**src/rtl/button_ctrl.sv**
```systemverilog
// Pushbutton front end: synchronises and debounces a raw pin, classifies short and long presses,
// and maintains the main_program run-enable level that gates the LED blinker.
//   short press -> toggles main_program on the debounced release
//   long press  -> forces main_program to 0 when the long threshold is reached
module button_ctrl #(
   parameter int unsigned DEBOUNCE_CYCLES = 1_000_000,
   parameter int unsigned LONG_CYCLES     = 50_000_000,
   parameter bit          BTN_ACTIVE_LOW  = 1'b1
) (
   input  logic clk,
   input  logic rst,
   input  logic btn_raw,
   output logic pressed,
   output logic press_pulse,
   output logic release_pulse,
   output logic long_pulse,
   output logic main_program
);

   typedef enum logic [2:0] {
      StIdle,
      StDebPress,
      StHeld,
      StLongHeld,
      StDebRelease
   } state_e;

   // Pin level when the button is not pressed; the synchroniser resets to it.
   localparam logic PinIdle = BTN_ACTIVE_LOW;

   localparam logic [31:0] DebLast  = 32'(DEBOUNCE_CYCLES - 1);
   localparam logic [31:0] LongLast = 32'(LONG_CYCLES - 1);
   localparam logic [31:0] CntMax   = '1;

   logic        sync1_d, sync1_q;
   logic        sync2_d, sync2_q;
   logic        btn_s;
   state_e      state_d, state_q;
   logic [31:0] cnt_d, cnt_q;
   logic        long_flag_d, long_flag_q;
   logic        pressed_d, pressed_q;
   logic        press_pulse_d, press_pulse_q;
   logic        release_pulse_d, release_pulse_q;
   logic        long_pulse_d, long_pulse_q;
   logic        main_program_d, main_program_q;

   // Two-flop synchroniser input path and polarity normalisation (btn_s = 1 means pressed).
   always_comb begin
      sync1_d = btn_raw;
      sync2_d = sync1_q;
      btn_s   = sync2_q ^ PinIdle;
   end

   // Press/release classification; every output is computed here and registered below.
   always_comb begin
      state_d         = state_q;
      long_flag_d     = long_flag_q;
      main_program_d  = main_program_q;
      press_pulse_d   = 1'b0;
      release_pulse_d = 1'b0;
      long_pulse_d    = 1'b0;

      unique case (state_q)
         StIdle: begin
            if (btn_s) begin
               state_d = StDebPress;
            end
         end
         StDebPress: begin
            // A reversal wins over the terminal count: a glitch never produces a pulse.
            if (!btn_s) begin
               state_d = StIdle;
            end else if (cnt_q == DebLast) begin
               state_d       = StHeld;
               press_pulse_d = 1'b1;
               long_flag_d   = 1'b0;
            end
         end
         StHeld: begin
            // Release wins over a long threshold hit in the same cycle.
            if (!btn_s) begin
               state_d = StDebRelease;
            end else if (cnt_q == LongLast) begin
               state_d        = StLongHeld;
               long_pulse_d   = 1'b1;
               long_flag_d    = 1'b1;
               main_program_d = 1'b0;
            end
         end
         StLongHeld: begin
            if (!btn_s) begin
               state_d = StDebRelease;
            end
         end
         StDebRelease: begin
            // Release bounce returns to the held state that was left; HELD restarts its count.
            if (btn_s) begin
               state_d = long_flag_q ? StLongHeld : StHeld;
            end else if (cnt_q == DebLast) begin
               state_d         = StIdle;
               release_pulse_d = 1'b1;
               if (!long_flag_q) begin
                  main_program_d = ~main_program_q;
               end
            end
         end
         default: begin
            state_d = StIdle;
         end
      endcase

      pressed_d = (state_d == StHeld) || (state_d == StLongHeld) || (state_d == StDebRelease);
   end

   // Dwell counter: cleared on any state change, otherwise counts up and saturates.
   always_comb begin
      if (state_d != state_q) begin
         cnt_d = '0;
      end else if (cnt_q != CntMax) begin
         cnt_d = cnt_q + 32'd1;
      end else begin
         cnt_d = cnt_q;
      end
   end

   // State, counter, synchroniser and registered outputs.
   always_ff @(posedge clk or posedge rst) begin
      if (rst) begin
         sync1_q         <= PinIdle;
         sync2_q         <= PinIdle;
         state_q         <= StIdle;
         cnt_q           <= '0;
         long_flag_q     <= 1'b0;
         pressed_q       <= 1'b0;
         press_pulse_q   <= 1'b0;
         release_pulse_q <= 1'b0;
         long_pulse_q    <= 1'b0;
         main_program_q  <= 1'b0;
      end else begin
         sync1_q         <= sync1_d;
         sync2_q         <= sync2_d;
         state_q         <= state_d;
         cnt_q           <= cnt_d;
         long_flag_q     <= long_flag_d;
         pressed_q       <= pressed_d;
         press_pulse_q   <= press_pulse_d;
         release_pulse_q <= release_pulse_d;
         long_pulse_q    <= long_pulse_d;
         main_program_q  <= main_program_d;
      end
   end

   assign pressed       = pressed_q;
   assign press_pulse   = press_pulse_q;
   assign release_pulse = release_pulse_q;
   assign long_pulse    = long_pulse_q;
   assign main_program  = main_program_q;

endmodule
```
**config.mk**
```make
export PLATFORM = asap7
export DESIGN_NAME = button_ctrl
export DESIGN_NICKNAME = d
export VERILOG_FILES = /design/src/rtl/button_ctrl.sv
export SDC_FILE = /design/constraint.sdc
export NUM_CORES = 1
export LEC_CHECK = 0
export BUFFER_PORTS_ARGS = -buffer_cell BUFx3_ASAP7_75t_R
export CORE_MARGIN = 1.5
export CORE_UTILIZATION = 40
export CORNER = BC
export DETAILED_ROUTE_END_ITERATION = 8
export HOLD_SLACK_MARGIN = 2.0
export PLACE_DENSITY = 0.7
export REMOVE_ABC_BUFFERS = 1
export SLEW_MARGIN = 20
export SYNTH_ARGS = -nofsm -noshare
export SYNTH_HDL_FRONTEND = slang
export SYNTH_SLANG_ARGS = --single-unit
```
**constraint.sdc**
```tcl
# times in ps, capacitances in fF
create_clock -name clk -period 530 [get_ports clk]
set_input_delay 53 -clock clk [delete_from_list [all_inputs] [get_ports clk]]
set_output_delay 53 -clock clk [all_outputs]
set_load 0.5 [all_outputs]
```
==> run summary <==
- complete, no violations — status
- 91.9 um2 — area of the core region
- 0 — overall overflow remaining after global route
- 43 — Synth Register Bits
- 0 — hold bufs inserted after CTS
- 0 — Max Cap Violations
- 2387 — vias in the first global route
- 0 — number of max-slew violations in the final report
- 0 — Final setup viols
- 647 um — overall routed net length
- simple AND/OR/NAND/NOR gates — dominant combinational cell family by area after synthesis
- 0.498 — part of the power in registers
- btn_raw — Min-Delay Startpoint
- OR4x1 -> OR5x1 -> OR5x1 -> AO21x1 -> AO211x2 -> OA211x2 — cell breakdown of the critical path
- 295 ps — time the final worst path needs with I/O delays and setup
- DFFASRHQNx1 — highest-delay cell along the critical path
- 41.6 um2 — dpl cell area
- register — CP startpoint kind
- in2reg — path category of the worst min-delay check
- 336 ps — arrival time of the worst setup path
- 373 — # placed instances
- 0 — antenna viol nets, final
- 0.367 — switching power share of the total
- 7 — number of buffers inserted by port buffering
- 1.00 — share of synthesized registers carrying an async set or reset
- 3390 MHz — fmax
- cnt_q[0] — reg-to-reg critical path endpoint
- 0.0816 — post-synthesis share of cell area spent on xor and xnor gates
- 6 — worst reg-to-reg path cell count
- 42.2 um2 — final standard cell area without fillers
- 0.412 — part of the total power dissipated in the clock network
- 38.1 um2 — netlist area before placement
- 0.090 — power share of the combinational group
- 0 — final hold violation count
- 381 — final cell count without fillers
- 0 — PostCTS Resize Cnt
- 0.114 — complex-gate fraction of the synthesized area
- 0.0902 mW — total internal power
- 235 ps — setup slack, reg-to-reg
- 1 — Synth Warn #
- 0.142 mW — post-layout total power
- 0 ps — summed negative setup slack over all endpoints
- sync1_q — hold path endpoint
- 2539 — vias after detailed routing
- 59 ps — Crit path largest cell delay
- 31 ps — clock-pin slew reported for the worst setup and hold paths after clock tree synthesis
- 43 — clk sinks
- DFFASRHQNx1 — Main synth FF type
- built — clock tree from TritonCTS
- 4 — router iterations before antenna repair
- 98.2 ps — Worst-Margin Slew
- 453 um — Detailed Place HPWL
- 571 ps — Crit path required time
- 0.428 — proportion of synthesized chip area in sequential cells
- 0 — Antenna Cells
- 19.0 nW — leakage power summed over all cells
- 163 um2 — area of the die
- 4.86 ps — Fin Clk Skew
- 313 — Post-layout nets
- 0.180 — fraction of layout instances using a drive strength above 1
- 44 — maximum number of pins on one net before global-route repair
- 10.8% — Syn-to-layout area delta
- 2 — number of H-tree levels
- 1.22 mV — IR drop worst, VDD
- reg2reg — Crit Path Class
- 0 — arithmetic-cell share of the synthesized area counting full adders, half adders and majority gates
- 2 — largest buffer count on any clock path
- 35 — num rows
- OR5x1 — most used cell along the critical path
- 5 — CTS buffer count
- 1 — Min-Delay Path Depth
- 12.8 um — Die Y
- 73 — detailed router's first-iteration violation count
- 1.08 mm — wire length of the first global-routing pass
- 3380 nW/um2 — PD cells
- 265 — Post-Synthesis Cells
- 0 — Residual DRC
- BUFx2 — root cell of the clock tree
- 0.144 um2 — mean cell area of the mapped netlist
- 30 — count of cell types in the netlist
- 32 — largest fanout on the critical path
- 0.0489 — GRT Util Overall
- register — Setup crit end kind
- 0.0522 mW — Net Switching
- no — setup repair after global routing missed its margin
- 8 — Ports
- 1.70 um — post-DR wirelength/cell
- 0.309 — share of synthesized cell area in and, or, nand and nor gates
- 0.414 — Initial Util
- 0.693 — Max-slew headroom
- 0 — # Post-CTS Setup Buffers
- cnt_q[12] — startpoint of the worst-slack reg-to-reg timing path
- 41 ps — source-to-sink clock delay at the later pin of the worst-skew pair
- 6.66 — DR vias/cell
- 0.537 — routability congestion estimate
- 12.8 um — horizontal die dimension
- 0.556 — final cycle utilization of the critical path
[synthesized netlist by cell type, types with 6 or more instances]
master       instances  area (um2)
INVx1               33        1.44
AOI21x1              8       0.933
XNOR2x2             13        2.08
DFFASRHQNx1         43        16.3
OR4x1               11        1.12
AND4x1              17        1.74
NAND2x1              6       0.525
OA211x2              8       0.933
AO21x1               8       0.700
OR3x1               10       0.875
NOR2x1              11       0.962
AND3x1              43        3.76
BUFx2                9       0.656
[worst max path at each step]
stage	start	to	slack (ps)	cells after the start
5_1_grt	cnt_q[12]	cnt_q[0]	233	6
2_1_floorplan	cnt_q[12]	cnt_q[0]	263	6
3_5_place_dp	cnt_q[12]	cnt_q[0]	242	6
4_1_cts	cnt_q[12]	cnt_q[31]	240	6
6_report	cnt_q[12]	cnt_q[0]	235	6
3_3_place_gp	cnt_q[12]	cnt_q[0]	245	6
[sequential cells by signal (all words and copies together) (netlist names)]
register / cells
main_program: 1
release_pulse: 1
pressed: 1
press_pulse: 1
long_pulse: 1
sync1_q: 1
sync2_q: 1
state_q: 3
long_flag_q: 1
cnt_q: 32
[worst max-delay path, delay by kind of cell, from the launching register on]
kind | cells | cell delay (ps)
simple gates | 3 | 116
flops | 1 | 59
compound gates | 3 | 112
[final cells by class]
class / count / area, um2
Inverter: 33 / 1.44
Clock buffer: 6 / 0.437
Timing Repair Buffer: 8 / 0.700
Fill cell: 472 / 49.7
Clock inverter: 2 / 0.146
Tie cell: 43 / 1.88
Multi-Input combinational cell: 176 / 19.2
Sequential cell: 43 / 16.3
Tap cell: 70 / 2.04
[power groups by stage]
| stage | Clock, mW | Combinational, mW | Sequential (mW) |
|---|---|---|---|
| final | 0.0587 | 0.0128 | 0.0710 |
| after global routing | 0.0621 | 0.0135 | 0.0711 |
| after detailed placement | 0 | 0.0126 | 0.0733 |
| after CTS | 0.0596 | 0.0127 | 0.0710 |
| after global placement | 0 | 0.0126 | 0.0733 |
| after floorplan | 0 | 0.0108 | 0.0731 |
[logic make-up after synthesis]
group	after synthesis
AOI/OAI and AO/OA	36
xor gates and xnor gates	19
buffers and inverters	45
DFF	43
other	1
and+or+nand+nor	121
[routing by layer]
metal / share of wire / vias to the layer above / wire, um / track usage
M7: 0 / - / 0 / 0
M1: - / 973 / - / -
M2: 0.41 / 1429 / 263 / 0.114
M3: 0.51 / 123 / 330 / 0.102
M4: 0.068 / 14 / 44 / 0.0123
M5: 0.014 / 0 / 9 / 0.00945
M6: 0 / 0 / 0 / 0
[layout by cell type, fill, tap and decap left out, drive strengths merged]
master | synthesis | routed
AND3 | 43 | 43
DFFASRHQN | 43 | 43
TIEHI | 1 | 43
INV | 33 | 35
AND4 | 17 | 17
XNOR2 | 17 | 17
BUF | 12 | 14
OR4 | 11 | 11
NOR2 | 11 | 11
OR3 | 10 | 10
AO21 | 8 | 8
AOI21 | 8 | 8
OA211 | 8 | 8
NAND2 | 6 | 6
OR5 | 5 | 5
OR2 | 5 | 5
NOR3 | 5 | 5
OA21 | 5 | 5
AND2 | 4 | 4
NAND3 | 3 | 3
AOI211 | 2 | 2
OAI21 | 2 | 2
XOR2 | 2 | 2
OA31 | 1 | 1
AO211 | 1 | 1
AND5 | 1 | 1
AO31 | 1 | 1
[per-stage QoR]
step                 util  hold slack (ps)  setup WS, ps
floorplan               -             30.8           263
detailed placement  0.453             31.1           242
global route        0.459             5.08           233
finish              0.459             6.24           235
CTS                 0.459             6.21           240
global placement    0.453             30.9           245
Power figures use the tool's default switching activity.
